===== src/rtl/mips_pkg.sv =====
// Shared MIPS pipeline definitions: field widths, opcodes, and the ID/EX bundle.
package mips_pkg;

    localparam int unsigned DATA_W   = 32;
    localparam int unsigned ADDR_W   = 5;
    localparam int unsigned OPCODE_W = 6;
    localparam int unsigned FUNCT_W  = 6;
    localparam int unsigned SHAMT_W  = 5;

    localparam logic [OPCODE_W-1:0] OP_RTYPE = 6'h00;
    localparam logic [OPCODE_W-1:0] OP_SW    = 6'h2B;
    localparam logic [OPCODE_W-1:0] OP_BEQ   = 6'h04;
    localparam logic [OPCODE_W-1:0] OP_BNE   = 6'h05;
    localparam logic [OPCODE_W-1:0] OP_LW    = 6'h23;

    // Instructions whose rt field names a source register rather than a destination.
    function automatic logic uses_rt(input logic [OPCODE_W-1:0] opcode);
        return (opcode == OP_RTYPE) || (opcode == OP_SW) ||
               (opcode == OP_BEQ)   || (opcode == OP_BNE);
    endfunction

    typedef struct packed {
        logic                valid;
        logic [DATA_W-1:0]   pc;
        logic [OPCODE_W-1:0] opcode;
        logic [FUNCT_W-1:0]  funct;
        logic [SHAMT_W-1:0]  shamt;
        logic [ADDR_W-1:0]   rs_addr;
        logic [ADDR_W-1:0]   rt_addr;
        logic [ADDR_W-1:0]   rd_addr;
        logic [DATA_W-1:0]   rs_data;
        logic [DATA_W-1:0]   rt_data;
        logic [DATA_W-1:0]   imm_sext;
    } id_ex_t;

endpackage


===== src/rtl/operand_bypass.sv =====
// Picks one source operand: $zero forcing, then same-cycle writeback bypass, then RF data.
module operand_bypass #(
    parameter int unsigned DATA_W = 32,
    parameter int unsigned ADDR_W = 5
) (
    input  logic [ADDR_W-1:0] addr,
    input  logic [DATA_W-1:0] rf_data,
    input  logic              wb_write_en,
    input  logic [ADDR_W-1:0] wb_write_address,
    input  logic [DATA_W-1:0] wb_write_data,
    output logic [DATA_W-1:0] operand_c
);

    always_comb begin
        operand_c = rf_data;
        if (addr == '0) begin
            operand_c = '0;
        end else if (wb_write_en && (wb_write_address == addr)) begin
            operand_c = wb_write_data;
        end
    end

endmodule


===== src/rtl/decode_operand_stage.sv =====
// MIPS ID stage: operand fetch with writeback bypass, load-use bubbles, stall and flush.
module decode_operand_stage #(
    parameter int unsigned DATA_W = 32,
    parameter int unsigned ADDR_W = 5,
    parameter int unsigned CNT_W  = 32
) (
    input  logic              clk,
    input  logic              rst,
    input  logic              if_valid,
    input  logic [DATA_W-1:0] if_instr,
    input  logic [DATA_W-1:0] if_pc,
    output logic              if_stall,
    output logic [ADDR_W-1:0] read_address_0,
    output logic [ADDR_W-1:0] read_address_1,
    input  logic [DATA_W-1:0] read_data_0,
    input  logic [DATA_W-1:0] read_data_1,
    input  logic              wb_write_en,
    input  logic [ADDR_W-1:0] wb_write_address,
    input  logic [DATA_W-1:0] wb_write_data,
    input  logic              ex_mem_read,
    input  logic [ADDR_W-1:0] ex_dest_address,
    input  logic              ex_ready,
    input  logic              flush,
    output logic              id_valid,
    output logic [DATA_W-1:0] id_pc,
    output logic [5:0]        id_opcode,
    output logic [5:0]        id_funct,
    output logic [4:0]        id_shamt,
    output logic [ADDR_W-1:0] id_rs_addr,
    output logic [ADDR_W-1:0] id_rt_addr,
    output logic [ADDR_W-1:0] id_rd_addr,
    output logic [DATA_W-1:0] id_rs_data,
    output logic [DATA_W-1:0] id_rt_data,
    output logic [DATA_W-1:0] id_imm_sext,
    output logic [CNT_W-1:0]  bubble_count
);
    import mips_pkg::*;

    logic [ADDR_W-1:0] rs_c;
    logic [ADDR_W-1:0] rt_c;
    logic [DATA_W-1:0] rs_data_c;
    logic [DATA_W-1:0] rt_data_c;
    logic              hazard_c;
    id_ex_t            id_next_c;
    id_ex_t            id_q;

    assign rs_c           = if_instr[25:21];
    assign rt_c           = if_instr[20:16];
    assign read_address_0 = rs_c;
    assign read_address_1 = rt_c;

    operand_bypass #(.DATA_W(DATA_W), .ADDR_W(ADDR_W)) u_rs_bypass (
        .addr             (rs_c),
        .rf_data          (read_data_0),
        .wb_write_en      (wb_write_en),
        .wb_write_address (wb_write_address),
        .wb_write_data    (wb_write_data),
        .operand_c        (rs_data_c)
    );

    operand_bypass #(.DATA_W(DATA_W), .ADDR_W(ADDR_W)) u_rt_bypass (
        .addr             (rt_c),
        .rf_data          (read_data_1),
        .wb_write_en      (wb_write_en),
        .wb_write_address (wb_write_address),
        .wb_write_data    (wb_write_data),
        .operand_c        (rt_data_c)
    );

    // A load in EX whose result this instruction needs cannot be forwarded in time.
    always_comb begin
        hazard_c = if_valid && ex_mem_read && (ex_dest_address != '0) &&
                   ((ex_dest_address == rs_c) ||
                    (uses_rt(if_instr[31:26]) && (ex_dest_address == rt_c)));
    end

    // Flush outranks everything: the killed instruction must not hold up fetch.
    always_comb begin
        if_stall = 1'b0;
        if (!flush && (!ex_ready || hazard_c)) begin
            if_stall = 1'b1;
        end
    end

    always_comb begin
        id_next_c          = '0;
        id_next_c.valid    = if_valid;
        id_next_c.pc       = if_pc;
        id_next_c.opcode   = if_instr[31:26];
        id_next_c.funct    = if_instr[5:0];
        id_next_c.shamt    = if_instr[10:6];
        id_next_c.rs_addr  = rs_c;
        id_next_c.rt_addr  = rt_c;
        id_next_c.rd_addr  = if_instr[15:11];
        id_next_c.rs_data  = rs_data_c;
        id_next_c.rt_data  = rt_data_c;
        id_next_c.imm_sext = {{(DATA_W-16){if_instr[15]}}, if_instr[15:0]};
    end

    always_ff @(posedge clk) begin
        if (rst) begin
            id_q         <= '0;
            bubble_count <= '0;
        end else if (flush) begin
            id_q.valid <= 1'b0;
        end else if (!ex_ready) begin
            id_q <= id_q;
        end else if (hazard_c) begin
            id_q.valid <= 1'b0;
            if (bubble_count != '1) begin
                bubble_count <= bubble_count + CNT_W'(1);
            end
        end else begin
            id_q <= id_next_c;
        end
    end

    assign id_valid    = id_q.valid;
    assign id_pc       = id_q.pc;
    assign id_opcode   = id_q.opcode;
    assign id_funct    = id_q.funct;
    assign id_shamt    = id_q.shamt;
    assign id_rs_addr  = id_q.rs_addr;
    assign id_rt_addr  = id_q.rt_addr;
    assign id_rd_addr  = id_q.rd_addr;
    assign id_rs_data  = id_q.rs_data;
    assign id_rt_data  = id_q.rt_data;
    assign id_imm_sext = id_q.imm_sext;

endmodule


===== config.mk =====
export PLATFORM = ihp-sg13g2
export DESIGN_NAME = decode_operand_stage
export DESIGN_NICKNAME = d
export VERILOG_FILES = /design/src/rtl/mips_pkg.sv /design/src/rtl/operand_bypass.sv /design/src/rtl/decode_operand_stage.sv
export SDC_FILE = /design/constraint.sdc
export NUM_CORES = 1
export LEC_CHECK = 0
export BUFFER_PORTS_ARGS = -buffer_cell sg13g2_buf_2
export CAP_MARGIN = 20
export CORE_ASPECT_RATIO = 0.5
export CORE_MARGIN = 22
export CORE_UTILIZATION = 40
export CTS_CLUSTER_SIZE = 5
export DETAILED_ROUTE_END_ITERATION = 16
export GPL_TIMING_DRIVEN = 1
export HOLD_SLACK_MARGIN = 0.1
export PLACE_DENSITY = 0.64
export SLEW_MARGIN = 40
export SYNTH_ARGS = -nofsm -noshare
export SYNTH_HDL_FRONTEND = slang
export SYNTH_HIERARCHICAL = 1
export SYNTH_SLANG_ARGS = --single-unit

===== constraint.sdc =====
create_clock -name clk -period 2 [get_ports clk]
set_input_delay 0.4 -clock clk [delete_from_list [all_inputs] [get_ports clk]]
set_output_delay 0.4 -clock clk [all_outputs]
set_load 0.02 [all_outputs]

==> results.py, run 1 <==
metrics = {
    "layout": {
        "final_nets": 1886,
        "antennaDiodeCount": 0,
        "final_common_cell": "buf_2",
        "regArea_um2": 7890,
        "utilization": 0.584,
        "multi_input_area_um2": 7040,
        "drive_gt1_frac": 0.280,
        "layout_common_cells": "buf_2, nand2_1, dfrbpq_1, tiehi, a21oi_1",
        "n_fill_cell": 2207,
        "area_growth_pct": 42.3,
        "design_area_um2": 23400,
        "fin_cells": 1708,
    },
    "synthesis": {
        "seq_area_frac_synth": 0.480,
        "yosys.area.top_type": "dfrbpq_1",
        "synth_cell_type_count": 31,
        "synth_area_per_cell_um2": 15.0,
        "ys_ff_latch": 161,
        "syn-cell-area_um2": 16400,
        "yosysWarnings": 5,
        "syn_inst": 1099,
        "synth.top_cell.area_share": 0.480,
        "ys_top_cells_by_area": "dfrbpq_1, nand2_1, a21oi_1, nand4_1, buf_1",
    },
    "min_path": {
        "min_path_type": "input pin to flip-flop",
    },
    "critical_path": {
        "arrival_ns": 1.46,
        "worstSetupPathType": "input pin to primary output",
        "critical_path.top_delay_family": "simple AND/OR/NAND/NOR gates",
        "crit_path_max_fanout": 5,
        "crit_buf_inv": 2,
        "required_ns": 1.60,
        "critPathLaunchType": "input pin",
        "crit_path_frequent_cell": "buf_2",
        "end_kind": "primary output",
        "crit_chain": "buf_2 > xor2_1 > nor4_2 > nand4_1 > nand3_1 > nor2b_1 > buf_2",
        "cpMaxStageDelayCell": "nand4_1",
        "slowest_delay_ns": 0.29,
    },
    "placement": {
        "dp_cells": 1658,
        "gp_congestion": 0.499,
        "place_hpwl_mm": 40.6,
        "portBuffers": 380,
        "dpl_cell_area_um2": 21200,
    },
    "clock_network": {
        "clk_path_buf_depth": 3,
        "cts_made_buffers": 49,
        "post-cts-setup-buffers": 0,
        "ctsRootBufferMaster": "buf_16",
        "ctsHoldBuffers": 0,
        "cts_sinks": 161,
        "cts_tree": "done",
        "cts-resized-gates": 0,
        "path_clk_slew_ns": 0.02,
        "cts_max_level": 5,
        "insertion_delay_ns": 0.29,
    },
    "sta": {
        "min_period_ns": 1.86,
        "period_share": 0.929,
        "finalHoldViolCount": 0,
        "finClkSkew_ns": 0.00395,
        "fmax_ghz": 0.538,
        "drv_fanout": 1,
        "rsz0062_at_grt": "false",
        "finalSetupViolCount": 0,
        "tightest_slew_ns": 0.370,
        "setup_tns_ns": 0,
        "maxSlewHeadroom": 0.852,
        "slew_viol_final": 0,
    },
    "global_routing": {
        "grt_pass1_wl_mm": 71.4,
        "use_metal3": 0.123,
        "grt_max_degree": 17,
        "grt-busiest-layer": "Metal2",
        "gr-total-overflow": 0,
        "grt_pass1_vias": 9327,
        "grt_util_all_layers": 0.101,
        "metal2_usage": 0.293,
        "grt_util_metal4": 0.00444,
        "antenna_found_initial": 0,
    },
    "pwr": {
        "powerDensity_nw_per_um2": 435,
        "ir_drop_mv": 9.76,
        "p_leak_nw": 1190,
        "p_total_mw": 10.2,
    },
    "floorplan": {
        "die_area_um2": 61900,
        "start_util": 0.411,
        "die_h_um": 187,
        "die_w_um": 331,
        "io_pins": 381,
        "core_area_um2": 40000,
        "num_rows": 37,
        "num_tap_cells": 0,
    },
    "route": {
        "wl_per_cell_um": 28.3,
        "first_pass_iters": 6,
        "final_antenna_net_count": 0,
        "drc": 0,
        "wirelength_mm": 48.4,
        "vias": 9484,
        "dr.first_iter.drc_count": 492,
        "via_per_inst": 5.55,
    },
    "status": {
        "outcome": "finished, violations left",
        "violations": "fanout limit",
    },
    "run": {
        "drv_cap": 0,
    },
}
synthesized netlist by cell type:
cell type,count
nand2_1,328
dfrbpq_1,161
a21oi_1,145
buf_1,94
nand4_1,74
o21ai_1,68
nand3_1,25
nor2_1,22
nor2b_1,20
inv_1,18
xor2_1,18
buf_8,17
mux2_1,17
buf_4,14
buf_2,12
a21o_1,11
nor3_1,9
and2_1,8
and4_1,8
and3_1,5
nor4_1,5
nand2b_1,4
or3_1,4
nor4_2,3
xnor2_1,3
a221oi_1,1
a22oi_1,1
nand3b_1,1
nor3_2,1
or2_1,1
tiehi,1
registers in the layout, summed over array words and instances (netlist names), 2 cells and up:
name          count
id_rt_addr        5
id_shamt          4
bubble_count     32
id_rt_data       32
id_pc            32
id_imm_sext       2
id_opcode         6
id_rs_data       32
id_funct          5
id_rs_addr        5
id_rd_addr        5
power by group:
| part | total, mW | switching, mW | internal, mW |
|---|---|---|---|
| registers | 4.56 | 0.0421 | 4.51 |
| clock network | 4.82 | 1.28 | 3.55 |
| logic | 0.797 | 0.477 | 0.320 |
cell families after synthesis:
| family | synth area share |
|---|---|
| and+or+nand+nor | 0.264 |
| muxes | 0.0188 |
| AOI/OAI and AO/OA | 0.128 |
| buffers and inverters | 0.0909 |
| other | 0.000442 |
| xor gates and xnor gates | 0.0186 |
| DFF | 0.480 |
through the flow:
step | hold WS [ns] | worst slack [ns]
after floorplan | 0.335 | 0.469
after global placement | 0.285 | 0.0303
after detailed placement | 0.290 | 0.0331
after CTS | 0.243 | 0.155
after global routing | 0.240 | 0.106
final | 0.282 | 0.141
path summary, 6_finish.rpt:
check	from	end	slack, ns	depth (start not counted)
setup / recovery	if_instr[20]	if_stall	0.14	7
hold / removal	if_instr[11]	id_rd_addr[0]	0.28	3
setup reg to reg	bubble_count[19]	bubble_count[10]	0.38	9
hold reg to reg	id_rt_data[23]	id_rt_data[23]	0.29	2
metal layers:
metal / part of all wire / vias up / wire length, um
Metal2: 0.63 / 4339 / 30300
Metal3: 0.33 / 286 / 16000
Metal1: - / 4859 / -
Metal5: 0 / - / 0
Metal4: 0.044 / 0 / 2140
final cells by class:
type | instances | share of cell area
clock inverter | 1 | 0.000233
timing repair buffer | 536 | 0.212
tie | 161 | 0.0500
multi-input combinational | 782 | 0.301
clock buffer | 49 | 0.0951
inverter | 18 | 0.00419
sequential | 161 | 0.337
worst reg2reg max path: stages (launching register included):
cell	delay (ns)
dfrbpq_1	0.23
and4_1	0.21
nand4_1	0.19
nor2_1	0.19
a221oi_1	0.17
buf_8	0.13
buf_8	0.09
buf_2	0.09
a21o_1	0.12
a21oi_1	0.07
Power figures use the tool's default switching activity.
==> run 2: changes to the inputs <==
Settings changed: RECOVER_POWER set to 100.
==> run 2 against run 1 <==
The run still ends with fanout limit unresolved. Utilization down 1.3 points. Largest power group unchanged. Global-route usage unchanged. Worst setup slack better by 0.0082 ns. First-iteration DRC count up 12%. Sequential share of layout area up 0.75 points. Critical path type unchanged. Count of clock-buffer cells in the layout unchanged. Design area down 2.2%. Critical path depth unchanged.
==> results.py, run 2 (synthesis results as in run 1) <==
metrics = {
    "status": {
        "outcome": "finished, violations left",
        "violations": "fanout limit",
    },
    "sta": {
        "slew_viol_final": 0,
        "finClkSkew_ns": 0.00382,
        "fmax_ghz": 0.540,
        "min_period_ns": 1.85,
        "drv_fanout": 1,
        "rsz0062_at_grt": "false",
        "maxSlewHeadroom": 0.841,
        "hold_ws_ns": 0.281,
        "tightest_slew_ns": 0.400,
        "setup_tns_ns": 0,
        "period_share": 0.925,
        "finalHoldViolCount": 0,
        "finalSetupViolCount": 0,
    },
    "placement": {
        "gp_congestion": 0.499,
        "place_hpwl_mm": 40.6,
        "portBuffers": 380,
    },
    "run": {
        "drv_cap": 0,
    },
    "critical_path": {
        "end_kind": "primary output",
        "required_ns": 1.60,
        "arrival_ns": 1.45,
        "crit_path_frequent_cell": "buf_2",
        "worstSetupPathType": "input pin to primary output",
        "rrSetupSlack_ns": 0.29,
        "crit_path_max_fanout": 5,
        "cpMaxStageDelayCell": "nand4_1",
        "crit_chain": "buf_2 > xor2_1 > nor4_2 > nand4_1 > nand3_1 > nor2b_1 > buf_2",
        "crit_buf_inv": 2,
        "slowest_delay_ns": 0.28,
        "critical_path.top_delay_family": "simple AND/OR/NAND/NOR gates",
        "critPathLaunchType": "input pin",
    },
    "pwr": {
        "p_int_mw": 8.34,
        "swShare": 0.178,
        "powerDensity_nw_per_um2": 443,
        "clockPowerShare": 0.476,
        "ir_drop_mv": 10.6,
        "switchingPower_mw": 1.80,
        "seqPwrFrac": 0.449,
        "p_leak_nw": 1190,
        "p_comb_frac": 0.074,
    },
    "floorplan": {
        "die_w_um": 331,
        "die_h_um": 187,
        "core_area_um2": 40000,
        "die_area_um2": 61900,
        "num_rows": 37,
        "io_pins": 381,
        "num_tap_cells": 0,
        "start_util": 0.411,
    },
    "clock_network": {
        "ctsRootBufferMaster": "buf_16",
        "insertion_delay_ns": 0.29,
        "cts-resized-gates": 0,
        "cts_made_buffers": 49,
        "cts_sinks": 161,
        "ctsHoldBuffers": 0,
        "clk_path_buf_depth": 3,
        "cts_max_level": 5,
        "post-cts-setup-buffers": 0,
        "cts_tree": "done",
        "path_clk_slew_ns": 0.02,
    },
    "layout": {
        "n_fill_cell": 2322,
        "final_common_cell": "buf_1",
        "final_nets": 1886,
        "layout_common_cells": "buf_1, nand2_1, buf_2, dfrbpq_1, tiehi",
        "area_growth_pct": 39.2,
        "antennaDiodeCount": 0,
        "drive_gt1_frac": 0.150,
    },
    "route": {
        "first_pass_iters": 4,
        "final_antenna_net_count": 0,
        "via_per_inst": 5.57,
        "wl_per_cell_um": 28.2,
        "wirelength_mm": 48.2,
        "dr.first_iter.drc_count": 552,
        "vias": 9518,
        "drc": 0,
    },
    "min_path": {
        "min_path_type": "input pin to flip-flop",
    },
    "global_routing": {
        "antenna_found_initial": 0,
        "grt_max_degree": 17,
        "grt_util_all_layers": 0.101,
        "grt_pass1_wl_mm": 71.4,
        "grt_pass1_vias": 9327,
        "gr-total-overflow": 0,
    },
}
-- run 2: path summary, 6_finish.rpt --
kind,startpoint,to,depth (start not counted)
worst max-delay path,if_instr[20],if_stall,7
worst min register to register,id_rt_data[23],id_rt_data[23],2
worst min-delay path,if_instr[11],id_rd_addr[0],3
worst max register to register,bubble_count[19],bubble_count[2],9
-- run 2: stage by stage --
step / utilization / total power [mW] / cell area [um^2] / std cells / worst slack [ns]
4_1_cts: 0.584 / 10.2 / 23400 / 1708 / 0.155
2_1_floorplan: - / 5.00 / 17600 / 1259 / 0.469
3_3_place_gp: 0.529 / 5.36 / 21100 / 1657 / 0.0303
3_5_place_dp: 0.529 / 5.38 / 21200 / 1658 / 0.0331
6_report: 0.572 / 10.1 / 22900 / 1708 / 0.150
5_1_grt: 0.572 / 10.4 / 22900 / 1708 / 0.0564
-- run 2: worst register-to-register path, delay by kind of cell (launching register included) --
family / cells / stage delay, ns
AND/OR/NAND/NOR: 3 / 0.59
buffers and inverters: 3 / 0.42
AO/OA/AOI/OAI: 3 / 0.34
flip-flops: 1 / 0.23
-- run 2: routing by layer --
layer   wire length [um]  global-route usage  vias to the layer above
Metal1                 -                   -                     4864
Metal2             30400               0.293                     4388
Metal3             16000               0.123                      266
Metal4              1760             0.00444                        0
Metal5                 0                   0                        -
-- run 2: layout make-up --
class,instances,area [um^2],area share
sequential,161,7890,0.345
multi-input combinational,782,7040,0.308
timing repair buffer,536,4450,0.194
clock buffer,49,2220,0.0972
tie,161,1170,0.0511
inverter,18,98.0,0.00428
clock inverter,1,5.44,0.000238
-- run 2: power by group through the flow --
stage / logic (mW) / clock network [mW] / registers (mW)
after floorplan: 0.363 / 0 / 4.64
after global placement: 0.781 / 0 / 4.58
after detailed placement: 0.791 / 0 / 4.59
after CTS: 0.795 / 4.88 / 4.56
after global routing: 0.831 / 5.03 / 4.56
final: 0.755 / 4.83 / 4.55
==> run 3: changes to the inputs <==
Settings changed: CORE_UTILIZATION 40 to 51, PLACE_DENSITY 0.64 to 0.79.
==> run 3 against run 2 <==
The run still ends with fanout limit unresolved. Register-to-register slack worse by 0.04 ns. Critical path depth unchanged. Sequential cell count did not move. Sequential power about the same. Design area decreased by 2.8%. Sequential share of layout area up 0.99 points. Utilization rose by 13 points. First-iteration DRC count is 9.2% higher. Die area down 18%. Critical path type unchanged. Critical endpoint unchanged.
==> results.py, run 3 (synthesis results as in run 1) <==
metrics = {
    "floorplan": {
        "start_util": 0.520,
        "die_w_um": 298,
        "die_area_um2": 50900,
        "io_pins": 381,
        "num_rows": 33,
        "core_area_um2": 31600,
        "num_tap_cells": 0,
        "die_h_um": 171,
    },
    "placement": {
        "portBuffers": 380,
        "place_hpwl_mm": 39.5,
        "dpl_cell_area_um2": 21200,
        "gp_congestion": 0.548,
    },
    "min_path": {
        "min_path_type": "input pin to flip-flop",
    },
    "clock_network": {
        "cts_sinks": 161,
        "ctsHoldBuffers": 0,
        "post-cts-setup-buffers": 0,
        "ctsRootBufferMaster": "buf_8",
        "path_clk_slew_ns": 0.03,
        "cts-resized-gates": 0,
        "clk_path_buf_depth": 3,
        "cts_max_level": 5,
        "cts_made_buffers": 49,
        "cts_tree": "done",
        "insertion_delay_ns": 0.37,
    },
    "critical_path": {
        "critical_path.top_delay_family": "simple AND/OR/NAND/NOR gates",
        "end_kind": "primary output",
        "crit_buf_inv": 2,
        "crit_chain": "buf_2 > xor2_1 > nor4_2 > nand4_1 > nand3_1 > nor2b_1 > buf_2",
        "critPathLaunchType": "input pin",
        "required_ns": 1.60,
        "crit_path_max_fanout": 5,
        "slowest_delay_ns": 0.29,
        "crit_path_frequent_cell": "buf_2",
        "arrival_ns": 1.46,
        "cpMaxStageDelayCell": "nand4_1",
        "worstSetupPathType": "input pin to primary output",
    },
    "route": {
        "wl_per_cell_um": 27.5,
        "wl_metal3_mm": 14.9,
        "via_per_inst": 5.69,
        "drc": 0,
        "first_pass_iters": 4,
        "drt-metal2-wl_mm": 29.3,
        "dr.first_iter.drc_count": 603,
        "vias": 9725,
        "wl_metal4_mm": 2.76,
        "wirelength_mm": 47.0,
        "final_antenna_net_count": 0,
    },
    "sta": {
        "rsz0062_at_grt": "false",
        "setup_tns_ns": 0,
        "finClkSkew_ns": 0.00419,
        "hold_ws_ns": 0.203,
        "finalSetupViolCount": 0,
        "min_period_ns": 1.86,
        "fmax_ghz": 0.537,
        "period_share": 0.932,
        "finalHoldViolCount": 0,
        "maxSlewHeadroom": 0.885,
        "slew_viol_final": 0,
        "tightest_slew_ns": 0.289,
        "drv_fanout": 1,
    },
    "layout": {
        "regArea_um2": 7890,
        "drive_gt1_frac": 0.153,
        "design_area_um2": 22200,
        "utilization": 0.703,
        "antennaDiodeCount": 0,
        "multi_input_area_um2": 7040,
        "n_fill_cell": 1645,
        "final_nets": 1887,
        "layout_common_cells": "nand2_1, buf_1, buf_2, dfrbpq_1, tiehi",
        "area_growth_pct": 35.3,
        "final_common_cell": "nand2_1",
    },
    "pwr": {
        "p_leak_nw": 699,
        "ir_drop_mv": 7.07,
        "p_total_mw": 8.78,
        "powerDensity_nw_per_um2": 395,
    },
    "status": {
        "outcome": "finished, violations left",
        "violations": "fanout limit",
    },
    "run": {
        "drv_cap": 0,
    },
    "global_routing": {
        "grt_pass1_wl_mm": 70.0,
        "grt_pass1_vias": 9464,
        "antenna_found_initial": 0,
        "gr-total-overflow": 0,
        "grt_max_degree": 17,
        "grt_util_all_layers": 0.119,
    },
}
run 3: changes by cell type in the layout (fill, tap and decap cells not counted), sizes merged:
cell  previous run  this run
buf            585       586
run 3: worst register-to-register path, delay by kind of cell, from the launching register on:
kind            cells  stage delay (ns)
simple gates        3             0.64
compound gates      3             0.33
buf+inv             3             0.43
flops               1             0.23
run 3: routing by layer:
layer / vias to the layer above / share of wire / track usage
Metal3: 371 / 0.32 / 0.137
Metal5: - / 0 / 0
Metal2: 4482 / 0.62 / 0.361
Metal1: 4872 / - / -
Metal4: 0 / 0.059 / 0.00741
run 3: final timing paths:
check                        from               end  slack [ns]  cells after the start
setup / recovery     if_instr[19]          if_stall        0.14                      7
hold / removal          if_pc[15]         id_pc[15]        0.20                      3
setup reg to reg  bubble_count[0]  bubble_count[13]        0.25                      9
hold reg to reg    id_rt_data[17]    id_rt_data[17]        0.29                      2
run 3: power breakdown:
| group | internal, mW | switching, mW |
|---|---|---|
| Sequential | 4.51 | 0.0407 |
| Clock | 2.37 | 1.10 |
| Combinational | 0.287 | 0.475 |
run 3: metrics by stage:
step	std cells	worst slack, ns
floorplan	1259	0.469
global placement	1659	0.0754
detailed placement	1659	0.0507
global route	1709	0.0375
finish	1709	0.137
CTS	1709	0.177
run 3: cell type report:
cell class,count,area share
Sequential cell,161,0.355
Multi-Input combinational cell,782,0.317
Timing Repair Buffer,537,0.204
Clock buffer,49,0.0677
Tie cell,161,0.0526
Inverter,18,0.00441
Clock inverter,1,0.000245
